## config.mk

```make
export PLATFORM = asap7
export DESIGN_NAME = seq_table_ctrl
export DESIGN_NICKNAME = d
export VERILOG_FILES = /design/src/rtl/seq_table_ctrl.sv
export SDC_FILE = /design/constraint.sdc
export NUM_CORES = 1
export LEC_CHECK = 0
export BUFFER_PORTS_ARGS = -buffer_cell BUFx2_ASAP7_75t_R
export CORE_ASPECT_RATIO = 0.6
export CORE_MARGIN = 2
export CORE_UTILIZATION = 55
export CORNER = BC
export CTS_CLUSTER_SIZE = 14
export DETAILED_ROUTE_END_ITERATION = 10
export GPL_TIMING_DRIVEN = 0
export PLACE_DENSITY = 0.78
export SLEW_MARGIN = 5
export SYNTH_ARGS = -nofsm -noshare
export SYNTH_HDL_FRONTEND = slang
export SYNTH_SLANG_ARGS = --single-unit
```

## constraint.sdc

```tcl
# times in ps, capacitances in fF
create_clock -name clk -period 215 [get_ports clk]
set_input_delay 43 -clock clk [delete_from_list [all_inputs] [get_ports clk]]
set_output_delay 43 -clock clk [all_outputs]
set_load 0.5 [all_outputs]
```

## src/rtl/seq_table_ctrl.sv

```systemverilog
// Table-driven state sequencer: {a,state}-indexed next-state/output table with a config port.
// Define SEQCTRL_DEFAULT_TABLE_EN to preload the built-in sequence table at power-up.
module seq_table_ctrl #(
    parameter int SW = 3,
    parameter int OW = 3,
    parameter int CW = 8,
    parameter logic [SW-1:0] INIT_STATE = SW'(2),
    parameter logic [SW-1:0] HALT_STATE = SW'(1)
) (
    input  logic             clk,
    input  logic             reset,
    input  logic             cfg_we,
    input  logic [SW:0]      cfg_addr,
    input  logic [SW+OW-1:0] cfg_data,
    input  logic             start,
    input  logic             a_valid,
    input  logic             a,
    output logic             a_ready,
    output logic             y_valid,
    output logic [OW-1:0]    y,
    output logic [SW-1:0]    state,
    output logic [CW-1:0]    steps,
    output logic             busy,
    output logic             done,
    output logic             ovf,
    output logic             cfg_err
);

    localparam int DEPTH = 2 ** (SW + 1);
    // Step count one below the limit; an accept here saturates the counter and ends the run.
    localparam logic [CW-1:0] STEP_PRE = {{(CW-1){1'b1}}, 1'b0};

    typedef enum logic [1:0] {IDLE, RUN, DONE} ctrl_t;
    typedef logic [SW+OW-1:0] tbl_t [DEPTH];

`ifdef SEQCTRL_DEFAULT_TABLE_EN
    function automatic tbl_t default_table();
        tbl_t t;
        logic [SW-1:0] s, nx;
        logic ai;
        for (int i = 0; i < DEPTH; i++) begin
            s  = SW'(i);
            ai = i[SW];
            case (s)
                SW'(2):  nx = SW'(6);
                SW'(6):  nx = ai ? SW'(7) : SW'(5);
                SW'(5):  nx = SW'(4);
                SW'(4):  nx = ai ? SW'(6) : SW'(2);
                SW'(7):  nx = SW'(5);
                default: nx = SW'(2);
            endcase
            t[i] = {nx, OW'(nx)};
        end
        return t;
    endfunction

    tbl_t tbl = default_table();
`else
    tbl_t tbl;
`endif

    ctrl_t ctrl, ctrl_nx;
    logic accept, idle_or_done, ends_run;
    logic [SW+OW-1:0] entry;
    logic [SW-1:0] ent_next;
    logic [OW-1:0] ent_out;

    assign idle_or_done = (ctrl == IDLE) || (ctrl == DONE);
    assign a_ready      = (ctrl == RUN);
    assign busy         = (ctrl == RUN);
    assign done         = (ctrl == DONE);
    assign accept       = a_ready && a_valid;
    assign entry        = tbl[{a, state}];
    assign ent_next     = entry[SW+OW-1:OW];
    assign ent_out      = entry[OW-1:0];
    assign ends_run     = (ent_next == HALT_STATE) || (steps == STEP_PRE);

    always_comb begin
        ctrl_nx = ctrl;
        unique case (ctrl)
            IDLE:    if (start) ctrl_nx = RUN;
            RUN:     if (accept && ends_run) ctrl_nx = DONE;
            DONE:    if (start) ctrl_nx = RUN;
            default: ctrl_nx = IDLE;
        endcase
    end

    always_ff @(posedge clk or negedge reset) begin
        if (!reset) begin
            ctrl    <= IDLE;
            state   <= INIT_STATE;
            y       <= '0;
            y_valid <= 1'b0;
            steps   <= '0;
            ovf     <= 1'b0;
            cfg_err <= 1'b0;
        end else begin
            ctrl    <= ctrl_nx;
            y_valid <= accept;
            if (cfg_we && !idle_or_done)
                cfg_err <= 1'b1;
            if (idle_or_done && start) begin
                state <= INIT_STATE;
                steps <= '0;
                ovf   <= 1'b0;
            end else if (accept) begin
                state <= ent_next;
                y     <= ent_out;
                steps <= steps + 1'b1;
                if (steps == STEP_PRE)
                    ovf <= 1'b1;
            end
        end
    end

    // Table storage is deliberately outside the reset domain so contents survive reset.
    always_ff @(posedge clk) begin
        if (cfg_we && idle_or_done)
            tbl[cfg_addr] <= cfg_data;
    end

endmodule
```

======== After elaboration in Yosys (flattened, before gate mapping) ========
Memories as Yosys holds them, arrays and structs flattened.
Index checks and enable logic that the tools add are counted.
word-level totals
  input port bits ......................... 16
  bits in read-only memories .............. 0
  memories kept ........................... 1
  RAM bits ................................ 96
  output and inout bits ................... 20
  bits in latches ......................... 0
  flip-flop bits (word level) ............. 19
memory list
  name  words  width  rd ports  clocked after memory_dff  wr ports  RTL line  RTL
  tbl   16     6      1         0                         1         59        tbl_t tbl;
cells by class
  shifts and indexed selects .............. 0
  div/mod/pow operators ................... 0
  bitwise operators ....................... 1
  multiplexer cells ....................... 12
  eq/ne operators ......................... 6
  magnitude comparators ................... 0
  reduce and logical (&&, ||, !) cells .... 15
  multiply operators ...................... 0
  add/subtract/negate cells ............... 1
operators with widths
  kind                                                                     number
  8-bit two-way mux                                                        2
  8-bit by 1-bit adder with 8-bit output, second input constant            1
  8-bit equality test, second input constant                               1
  3-bit two-way mux                                                        2
  2-bit AND reduction                                                      3
  1-bit logical AND                                                        5
  1-bit two-way mux                                                        5
  2-bit two-way mux                                                        2
  2-bit by 1-bit inequality test with 1-bit output, second input constant  2
  2-bit case mux with 2 select lines                                       1
  2-bit nonzero test                                                       2
  3-bit by 1-bit equality test with 1-bit output, second input constant    1
  2-bit by 1-bit equality test with 1-bit output, second input constant    1
  2-bit equality test, second input constant                               1
  2-bit logical NOT                                                        1
  1-bit logical OR                                                         2
  2-bit OR reduction                                                       1
  1-bit logical NOT                                                        1
  1-bit inverter                                                           1

======== Depth between registers and ports, before layout ========
Gate-level depths: netlist (run 1).
An unclocked memory read counts as a cell.
  word-level depth ........................ 6
  gate-level depth with buffers ........... 9
  depth with buffers taken out ............ 6

======== Least setup slack after synthesis (run 1) ========
Ideal clock, no wire load.
  kind .................................... reg2reg
  start point ............................. reg state[1]
  end point ............................... reg ctrl[0]
  data required time ...................... 209.3 ps
  path slack .............................. 6.2 ps
  cell stages (with the launch flop) ...... 9
  arrival time ............................ 203.0 ps
  path buffers ............................ 3
  cell sequence ........................... DFFASRHQNx1 BUFx6f BUFx12f BUFx6f OA211x2 OA33x2 AND2x2 OR4x1 AO32x1
on the way
  longest elaborated chain between the ends .. 6
RTL lines
  item                                                        RTL line  RTL
  from (decl)                                                 21        output logic [SW-1:0] state,
  from (signal assigned)                                      107       state <= ent_next;
  memory 16 x 6 bit                                           -
  3-bit by 1-bit equality test with 1-bit output              76        assign ends_run = (ent_next == HALT_STATE) || (steps == STEP_PRE);
  1-bit logical OR                                            76
  1-bit logical AND                                           82        RUN: if (accept && ends_run) ctrl_nx = DONE;
  2-bit by 1-bit inequality test with 1-bit output (no line)  -
  2-bit AND reduction (no line)                               -
  to (signal assigned)                                        98        ctrl <= ctrl_nx;
  to (decl)                                                   62        ctrl_t ctrl, ctrl_nx;
Every way passes these cells.
A chain may end at the register's enable or synchronous reset.

======== Worst setup path after layout (run 1) ========
  start point ............................. reg steps[1]
  end point ............................... reg steps[7]
on the way
  longest elaborated chain between the ends .. 3
RTL lines
  item                                    RTL line  RTL
  from (decl)                             22        output logic [CW-1:0] steps,
  from (signal assigned)                  109       steps <= steps + 1'b1;
  8-bit by 1-bit adder with 8-bit output  109
  8-bit two-way mux                       106       end else if (accept) begin
  8-bit two-way mux                       102       if (idle_or_done && start) begin
Every way passes these cells. The select of a mux whose other input is x is not followed.

==> results of run 1 <==
[worst max-delay path, cell delays in order (launching register included)]
cell	delay [ps]
DFFASRHQNx1	47
OR3x1	27
OR5x1	42
OR3x1	29
OR2x2	20
XNOR2x2	21
AND2x2	14
[layout make-up]
class | count | area, µm²
tap | 66 | 1.92
timing repair buffer | 47 | 3.81
sequential | 115 | 35.2
fill | 695 | 44.8
multi-input combinational | 394 | 37.5
clock inverter | 4 | 0.292
tie | 19 | 0.831
buffer | 46 | 4.51
inverter | 75 | 3.35
clock buffer | 28 | 5.86
[per-layer routing]
| layer | part of all wire | routed length [µm] | track usage | vias to the layer above |
|---|---|---|---|---|
| M1 | - | - | - | 2233 |
| M2 | 0.39 | 718 | 0.206 | 3152 |
| M3 | 0.45 | 826 | 0.155 | 447 |
| M4 | 0.12 | 227 | 0.0252 | 67 |
| M5 | 0.029 | 54 | 0.0224 | 11 |
| M6 | 0.0065 | 12 | 0.00436 | 2 |
| M7 | 0 | 0 | 0 | - |
[stage by stage]
step	utilization	cells
floorplan	-	649
global placement	0.614	747
detailed placement	0.614	747
CTS	0.670	790
global route	0.675	794
finish	0.675	794
[power breakdown]
group	total, µW	internal (µW)	leakage [µW]	switching, µW
logic	1840	1060	0.0363	774
clock network	1130	772	0.00579	357
registers	1690	1430	0.0158	265
total	4660	3260	0.0579	1400
[sequential cells by signal (all words and copies together) (netlist names)]
signal,count
cfg_err,1
steps,8
ctrl,2
state,3
ovf,1
tbl,96
y_valid,1
y,3
[worst max-delay path by stage]
stage	slack (ps)	end	start
finish	-0.4	steps[7]$_DFFE_PN0P_	steps[1]$_DFFE_PN0P_
global route	-3	steps[7]$_DFFE_PN0P_	steps[3]$_DFFE_PN0P_
CTS	0.06	ctrl[1]$_DFFE_PN0P_	state[1]$_DFFE_PN1P_
detailed placement	-7	ctrl[0]$_DFFE_PN0P_	state[0]$_DFFE_PN0P_
global placement	-7	ctrl[0]$_DFFE_PN0P_	state[0]$_DFFE_PN0P_
floorplan	6	ctrl[0]$_DFFE_PN0P_	state[1]$_DFFE_PN1P_
[layout by cell type (no fill, tap or decap), drive strengths merged]
master / n
BUF: 121
NAND2: 98
DFFHQN: 96
INV: 79
AO21: 63
OA21: 51
NOR2: 48
OA211: 48
OR3: 29
AND3: 21
DFFASRHQN: 19
TIEHI: 19
AND2: 13
AND4: 4
OA33: 4
OR2: 4
XNOR2: 2
AOI21: 2
OR4: 2
OR5: 2
AO32: 1
AOI22: 1
NAND3: 1
[logic make-up (layout without fill, tap and decap cells)]
logic type,after synthesis,in the layout
XOR/XNOR,2,2
AND/OR/NAND/NOR,222,222
other,1,19
buffers and inverters,121,200
flip-flops,115,115
AO/OA/AOI/OAI,170,170
[repair_timing]
item | CTS | global route
resized for setup | 16 | 12
setup endpoints to repair | 8 | 9
gates cloned | 1 | 0
endpoints found under the hold margin | 22 | 0
pin swaps | 3 | 1
setup buffers | 5 | 4
hold buffers | 5 | 0
==> results.py, run 1 <==
metrics = {
    "hold_path": {
        "min_from": "cfg_data[4]",
        "whs_path_depth": 2,
        "hold_end": "tbl[2][4]$_DFFE_PP_",
        "worst_hold_path_type": "primary input to flip-flop",
    },
    "routing": {
        "wirelength_um": 1840,
        "num_vias": 5912,
        "vias_per_cell": 7.45,
        "route.detailed.drc": 0,
        "ant_nets": 0,
        "drt_iter0_drc": 187,
        "firstDrtPassIters": 4,
        "avgRoutedWirePerCell_um": 2.32,
    },
    "setup_path": {
        "worstReg2RegStart": "steps[1]$_DFFE_PN0P_",
        "r2r_end": "steps[7]$_DFFE_PN0P_",
        "r2r_slack_ps": -0.4,
        "crit_type": "flip-flop to flip-flop",
        "start_kind": "flip-flop",
        "cp.required_ps": 263,
        "ff2ff_path_depth": 6,
        "endpoint_kind": "flip-flop",
        "critPathMaxFanout": 4,
        "arrival_ps": 263,
    },
    "die": {
        "die_x_um": 19.6,
        "die_h_um": 13.3,
        "core_area_um2": 138,
        "ioPinCount": 36,
        "initial_core_util": 0.578,
        "rows": 33,
        "die-area_um2": 261,
    },
    "placement": {
        "io_buffers": 32,
        "placed_cell_area_um2": 84.8,
        "dp_slack_ps": -7.38,
        "gp_congestion": 0.597,
        "dp_hpwl_um": 1340,
    },
    "synthesis": {
        "ys_ff_latch": 115,
        "synth_warnings": 1,
        "synth_fa_ha_area_frac": 0,
        "netlist.area_leader.share": 0.351,
        "synth_cell_types": 26,
        "synth_xor_area_frac": 0.00402,
        "yosysMostFrequentCell": "NAND2x1",
        "syn_inst": 631,
        "synth-compound-area-share": 0.218,
        "netlist_area_um2": 79.8,
        "syn_area_per_cell_um2": 0.126,
        "synth_comb_area_leader": "simple AND/OR/NAND/NOR gates",
        "ys.flop_type": "DFFHQNx1",
        "yosysTopAreaCell": "DFFHQNx1",
        "async_flop_share": 0.165,
        "synth_top_cells_by_count": "NAND2x1 (98), DFFHQNx1 (96), INVx1 (75), AO21x1 (63), OA21x2 (51)",
        "synth_simple_gate_area_share": 0.246,
        "synth_area_leaders": "DFFHQNx1 (35%), NAND2x1 (11%), DFFASRHQNx1 (9.0%)",
        "ys_seq_area_frac": 0.441,
    },
    "cts": {
        "htreeDepth": 4,
        "cts.clk_slew.worst_paths_ps": 11,
        "clockRootBuffer": "BUFx4",
        "clk_latency_ps": 64,
        "cts.sinks": 115,
        "cts_buffer_depth": 2,
        "cts_tree": "done",
        "numCtsBuffers": 17,
    },
    "global_route": {
        "grt_pass1_vias": 5360,
        "grt_use_total": 0.0844,
        "grt_max_degree": 18,
        "grt_overflow_total": 0,
        "grt_pass1_wl_um": 2770,
    },
    "timing": {
        "fmax_ghz": 4.64,
        "hold_viol": 0,
        "worst_slack_ps": -0.394,
        "finalCritPeriodShare": 1.00,
        "setup_tns_ps": -0.394,
        "grt_setup_unrepaired": "true",
        "finalSetupViolCount": 1,
        "hold_ws_ps": 2.89,
        "skew_ps": 4.13,
        "worstMarginPinSlew_ps": 60.4,
        "final_max_slew_viol_count": 0,
        "min_period_ps": 215,
        "slew-limit-headroom": 0.811,
    },
    "finish": {
        "final_net_count": 731,
        "syn_to_final_growth_pct": 16.8,
        "num_antenna_cells": 0,
        "drive_gt1_frac": 0.343,
        "fin_area_um2": 93.2,
    },
    "status": {
        "violations": "setup timing",
        "status": "finished with violations",
    },
    "power_and_ir_drop": {
        "p_leak_uw": 0.0579,
        "peakVddDrop_uv": 15600,
        "powerDensity_mw_per_mm2": 50000,
        "p_total_uw": 4660,
    },
    "job": {
        "maxCapViolations": 0,
    },
}
Power figures use the tool's default switching activity.
==> run 2, diff against run 1 <==
Settings changed: CAP_MARGIN from default to 20, CELL_PAD_IN_SITES_DETAIL_PLACEMENT from default to 1, CELL_PAD_IN_SITES_GLOBAL_PLACEMENT from default to 1, CORE_UTILIZATION 55 to 44, PLACE_DENSITY 0.78 to default, PLACE_DENSITY_LB_ADDON from default to 0.1.
==> results.py, run 2 (synthesis gave the netlist of run 1 again) <==
metrics = {
    "status": {
        "status": "finished with violations",
        "violations": "setup timing",
    },
    "setup_path": {
        "r2r_end": "ctrl[0]$_DFFE_PN0P_",
        "ff2ff_path_depth": 7,
        "r2r_slack_ps": -4,
        "arrival_ps": 274,
        "start_kind": "flip-flop",
        "crit_type": "flip-flop to flip-flop",
        "critPathMaxFanout": 10,
        "endpoint_kind": "flip-flop",
        "cp.required_ps": 270,
        "worstReg2RegStart": "state[1]$_DFFE_PN1P_",
    },
    "die": {
        "die_x_um": 21.4,
        "die_h_um": 14.4,
        "die-area_um2": 309,
        "initial_core_util": 0.450,
        "core_area_um2": 177,
        "ioPinCount": 36,
        "rows": 38,
    },
    "finish": {
        "syn_to_final_growth_pct": 17.1,
        "layout_common_cells": "NAND2x1 (98), DFFHQNx1 (96), INVx1 (72)",
        "multiInputGateArea_um2": 37.5,
        "reg_top3": "tbl: 96 flops, steps: 8 flops",
        "fin_area_um2": 93.4,
        "final_cell_count_no_fill": 809,
        "largest_reg_flops": 96,
        "num_antenna_cells": 0,
        "fillCellCount": 1238,
        "top_register": "tbl",
        "final_common_cell": "NAND2x1",
        "regArea_um2": 35.2,
        "drive_gt1_frac": 0.348,
        "final_net_count": 736,
    },
    "cts": {
        "cts_buffer_depth": 2,
        "clk_latency_ps": 62,
        "cts.clk_slew.worst_paths_ps": 11,
        "numCtsBuffers": 17,
        "htreeDepth": 4,
        "cts_tree": "done",
        "cts.sinks": 115,
        "clockRootBuffer": "BUFx4",
    },
    "timing": {
        "grt_setup_unrepaired": "true",
        "worstMarginPinSlew_ps": 52.8,
        "finalSetupViolCount": 4,
        "final_max_slew_viol_count": 0,
        "slew-limit-headroom": 0.835,
        "hold_viol": 0,
        "min_period_ps": 219,
        "fmax_ghz": 4.57,
        "worst_slack_ps": -4.04,
        "skew_ps": 3.02,
        "finalCritPeriodShare": 1.02,
    },
    "global_route": {
        "grt_max_degree": 17,
        "grt_pass1_wl_um": 3130,
        "grt_use_total": 0.0833,
        "grt_overflow_total": 0,
        "grt_pass1_vias": 5449,
    },
    "routing": {
        "ant_nets": 0,
        "drt_iter0_drc": 154,
        "firstDrtPassIters": 4,
        "num_vias": 5940,
        "wirelength_um": 2120,
        "vias_per_cell": 7.34,
        "avgRoutedWirePerCell_um": 2.63,
        "route.detailed.drc": 0,
    },
    "placement": {
        "gp_congestion": 0.584,
        "dp_slack_ps": -15.9,
        "dpl.cell_count": 757,
        "placed_cell_area_um2": 85.1,
        "dp_hpwl_um": 1510,
        "io_buffers": 32,
    },
    "power_and_ir_drop": {
        "powerDensity_mw_per_mm2": 49300,
        "p_total_uw": 4600,
        "peakVddDrop_uv": 10100,
        "p_leak_uw": 0.0576,
    },
    "hold_path": {
        "min_from": "start",
        "whs_path_depth": 3,
        "worst_hold_path_type": "primary input to flip-flop",
        "hold_end": "ovf$_DFFE_PN0P_",
    },
    "job": {
        "maxCapViolations": 0,
    },
}
-- run 2: cell types whose count changed in the layout (fill, tap and decap cells not counted) --
cell,previous run,this run
BUFx6f,5,12
BUFx24,3,0
BUFx12,3,5
BUFx2,70,68
BUFx3,10,12
INVx4,0,2
BUFx12f,4,3
BUFx4,2,1
BUFx4f,8,7
-- run 2: how the worst max path moves through the flow --
stage | startpoint | slack (ps) | to
final | state[1]$_DFFE_PN1P_ | -4 | ctrl[0]$_DFFE_PN0P_
after global routing | state[1]$_DFFE_PN1P_ | -8 | ctrl[0]$_DFFE_PN0P_
after CTS | state[1]$_DFFE_PN1P_ | -4 | ctrl[0]$_DFFE_PN0P_
after detailed placement | state[0]$_DFFE_PN0P_ | -16 | ctrl[0]$_DFFE_PN0P_
after global placement | state[0]$_DFFE_PN0P_ | -15 | ctrl[0]$_DFFE_PN0P_
after floorplan | state[1]$_DFFE_PN1P_ | 6 | ctrl[0]$_DFFE_PN0P_
-- run 2: critical path: stages, from the launching register on --
cell and delay (ps):
DFFASRHQNx1 42, BUFx6f 19, BUFx6f 19, OA211x2 28, OA211x2 22, OR3x1 24, OR4x1 32, AO32x1 23
-- run 2: where the power goes --
group | switching, µW | internal (µW) | leakage (µW)
registers | 262 | 1430 | 0.0158
clock network | 355 | 647 | 0.00495
logic | 812 | 1100 | 0.0369
total | 1430 | 3180 | 0.0576
-- run 2: per-layer routing --
layer | vias up | global-route usage | wire length, µm
M1 | 2243 | - | -
M2 | 3354 | 0.195 | 885
M3 | 285 | 0.155 | 976
M4 | 58 | 0.0348 | 203
M5 | 0 | 0.0227 | 58
M6 | 0 | 0 | 0
M7 | - | 0 | 0
-- run 2: cell type report --
type / count / share of cell area
multi-input combinational: 394 / 0.401
buffer: 46 / 0.0499
inverter: 75 / 0.0362
tap: 76 / 0.0237
sequential: 115 / 0.377
clock buffer: 26 / 0.0531
clock inverter: 6 / 0.00468
timing repair buffer: 52 / 0.0457
tie: 19 / 0.00890
-- run 2: per-stage QoR --
stage,utilization,hold slack (ps),setup TNS [ps]
after global placement,0.480,40.5,-44.7
after global routing,0.527,0.572,-28.0
final,0.527,3.82,-8.58
after floorplan,-,17.2,0
after detailed placement,0.480,41.9,-73.0
after CTS,0.522,0.947,-6.79
-- run 2: what timing repair did --
item,in CTS,in global routing
resized for setup,26,12
pin swaps,8,3
setup buffers,7,5
endpoints found under the hold margin,22,0
hold buffers,5,0
setup endpoints to repair,15,8
gates cloned,2,1
==> run 3, diff against run 2 <==
Settings changed: PLACE_DENSITY_LB_ADDON 0.1 to 0.2.
==> results.py, run 3 (synthesis gave the netlist of run 1 again) <==
metrics = {
    "status": {
        "status": "finished with violations",
        "violations": "setup timing",
    },
    "setup_path": {
        "crit_type": "flip-flop to flip-flop",
        "start_kind": "flip-flop",
        "ff2ff_path_depth": 8,
        "slowest_delay_ps": 43,
        "r2r_end": "ctrl[0]$_DFFE_PN0P_",
        "endpoint_kind": "flip-flop",
        "cp_cell_sequence": "BUFx6f, BUFx12f, BUFx12f, OA211x2, OA33x2, AND2x4, OR4x1, AO32x1",
        "cp.required_ps": 272,
        "r2r_slack_ps": -4,
        "path_buf_inv": 3,
        "worstReg2RegStart": "state[1]$_DFFE_PN1P_",
        "path_common_cell": "BUFx12f",
        "arrival_ps": 276,
        "cp_top_family": "compound AO/OA/AOI/OAI gates",
        "critPathSlowestCell": "DFFASRHQNx1",
        "critPathMaxFanout": 6,
    },
    "power_and_ir_drop": {
        "peakVddDrop_uv": 10200,
        "p_leak_uw": 0.0574,
        "powerDensity_mw_per_mm2": 49100,
    },
    "routing": {
        "dr_wl_m3_um": 945,
        "ant_nets": 0,
        "route.detailed.drc": 0,
        "avgRoutedWirePerCell_um": 2.58,
        "num_vias": 5988,
        "dr_wl_m4_um": 190,
        "vias_per_cell": 7.41,
        "drt_iter0_drc": 176,
        "firstDrtPassIters": 4,
        "wl_m2_um": 886,
        "wirelength_um": 2090,
    },
    "placement": {
        "dp_slack_ps": -12.4,
        "dp_hpwl_um": 1480,
        "gp_congestion": 0.574,
        "io_buffers": 32,
        "placed_cell_area_um2": 85.1,
    },
    "global_route": {
        "grt_max_degree": 17,
        "grt_overflow_total": 0,
        "grt_pass1_vias": 5603,
        "grt_pass1_wl_um": 3090,
        "grt_use_total": 0.0819,
    },
    "finish": {
        "syn_to_final_growth_pct": 16.8,
        "fillCellCount": 1243,
        "reg_top3": "tbl: 96 flops, steps: 8 flops",
        "regArea_um2": 35.2,
        "layout_common_cells": "NAND2x1 (98), DFFHQNx1 (96), INVx1 (72)",
        "final_net_count": 737,
        "top_register": "tbl",
        "final_common_cell": "NAND2x1",
        "drive_gt1_frac": 0.347,
        "num_antenna_cells": 0,
        "multiInputGateArea_um2": 37.5,
        "fin_area_um2": 93.2,
        "largest_reg_flops": 96,
    },
    "die": {
        "core_area_um2": 177,
        "rows": 38,
        "initial_core_util": 0.450,
        "die-area_um2": 309,
        "ioPinCount": 36,
        "die_h_um": 14.4,
        "die_x_um": 21.4,
    },
    "timing": {
        "setup_tns_ps": -6.19,
        "finalSetupViolCount": 3,
        "worstMarginPinSlew_ps": 50.8,
        "grt_setup_unrepaired": "true",
        "min_period_ps": 219,
        "hold_viol": 0,
        "finalCritPeriodShare": 1.02,
        "skew_ps": 4.14,
        "final_max_slew_viol_count": 0,
        "slew-limit-headroom": 0.841,
        "fmax_ghz": 4.57,
        "worst_slack_ps": -3.69,
    },
    "hold_path": {
        "hold_end": "tbl[3][4]$_DFFE_PP_",
        "min_from": "cfg_data[4]",
        "whs_path_depth": 2,
        "worst_hold_path_type": "primary input to flip-flop",
    },
    "cts": {
        "htreeDepth": 4,
        "cts.sinks": 115,
        "clockRootBuffer": "BUFx4",
        "cts_tree": "done",
        "cts_buffer_depth": 2,
        "cts.clk_slew.worst_paths_ps": 11,
        "clk_latency_ps": 63,
        "numCtsBuffers": 17,
    },
    "job": {
        "maxCapViolations": 0,
    },
}
-- run 3: worst max path at each step --
stage | end | depth (start not counted) | slack [ps] | startpoint
floorplan | ctrl[0]$_DFFE_PN0P_ | 8 | 6 | state[1]$_DFFE_PN1P_
global placement | ctrl[0]$_DFFE_PN0P_ | 8 | -12 | state[0]$_DFFE_PN0P_
detailed placement | ctrl[0]$_DFFE_PN0P_ | 8 | -12 | state[0]$_DFFE_PN0P_
CTS | ctrl[0]$_DFFE_PN0P_ | 8 | -2 | state[1]$_DFFE_PN1P_
global route | ctrl[0]$_DFFE_PN0P_ | 8 | -8 | state[1]$_DFFE_PN1P_
finish | ctrl[0]$_DFFE_PN0P_ | 8 | -4 | state[1]$_DFFE_PN1P_
-- run 3: through the flow --
| stage | hold WS (ps) | cells | util | power (µW) |
|---|---|---|---|---|
| after floorplan | 17.2 | 649 | - | 3150 |
| after global placement | 40.5 | 757 | 0.480 | 3420 |
| after detailed placement | 41.5 | 757 | 0.480 | 3440 |
| after CTS | 1.36 | 801 | 0.521 | 4530 |
| after global routing | 0.837 | 808 | 0.526 | 4700 |
| final | 3.93 | 808 | 0.526 | 4570 |
-- run 3: final cells by class --
cell class / count / area share
Tie cell: 19 / 0.00891
Timing Repair Buffer: 54 / 0.0479
Inverter: 75 / 0.0360
Sequential cell: 115 / 0.378
Buffer: 45 / 0.0477
Clock inverter: 2 / 0.00125
Clock buffer: 28 / 0.0551
Multi-Input combinational cell: 394 / 0.402
Tap cell: 76 / 0.0238
-- run 3: what timing repair did --
item,4_1_cts,5_1_grt
hold buffers,6,1
cloned,2,0
hold endpoints to repair,22,2
endpoints found under the setup margin,20,20
pin swaps,5,2
gates resized for setup,28,8
setup buffers,6,7
-- run 3: power by group --
group	internal, µW	total (µW)	switching (µW)
sequential	1430	1700	270
combinational	1090	1880	795
clock	654	991	337
-- run 3: routing by layer --
| metal | share of wire | vias up | global-route usage |
|---|---|---|---|
| M7 | 0 | - | 0 |
| M6 | 0 | 0 | 0 |
| M5 | 0.031 | 0 | 0.0266 |
| M4 | 0.091 | 57 | 0.0265 |
| M3 | 0.45 | 328 | 0.154 |
| M2 | 0.42 | 3360 | 0.194 |
| M1 | - | 2243 | - |
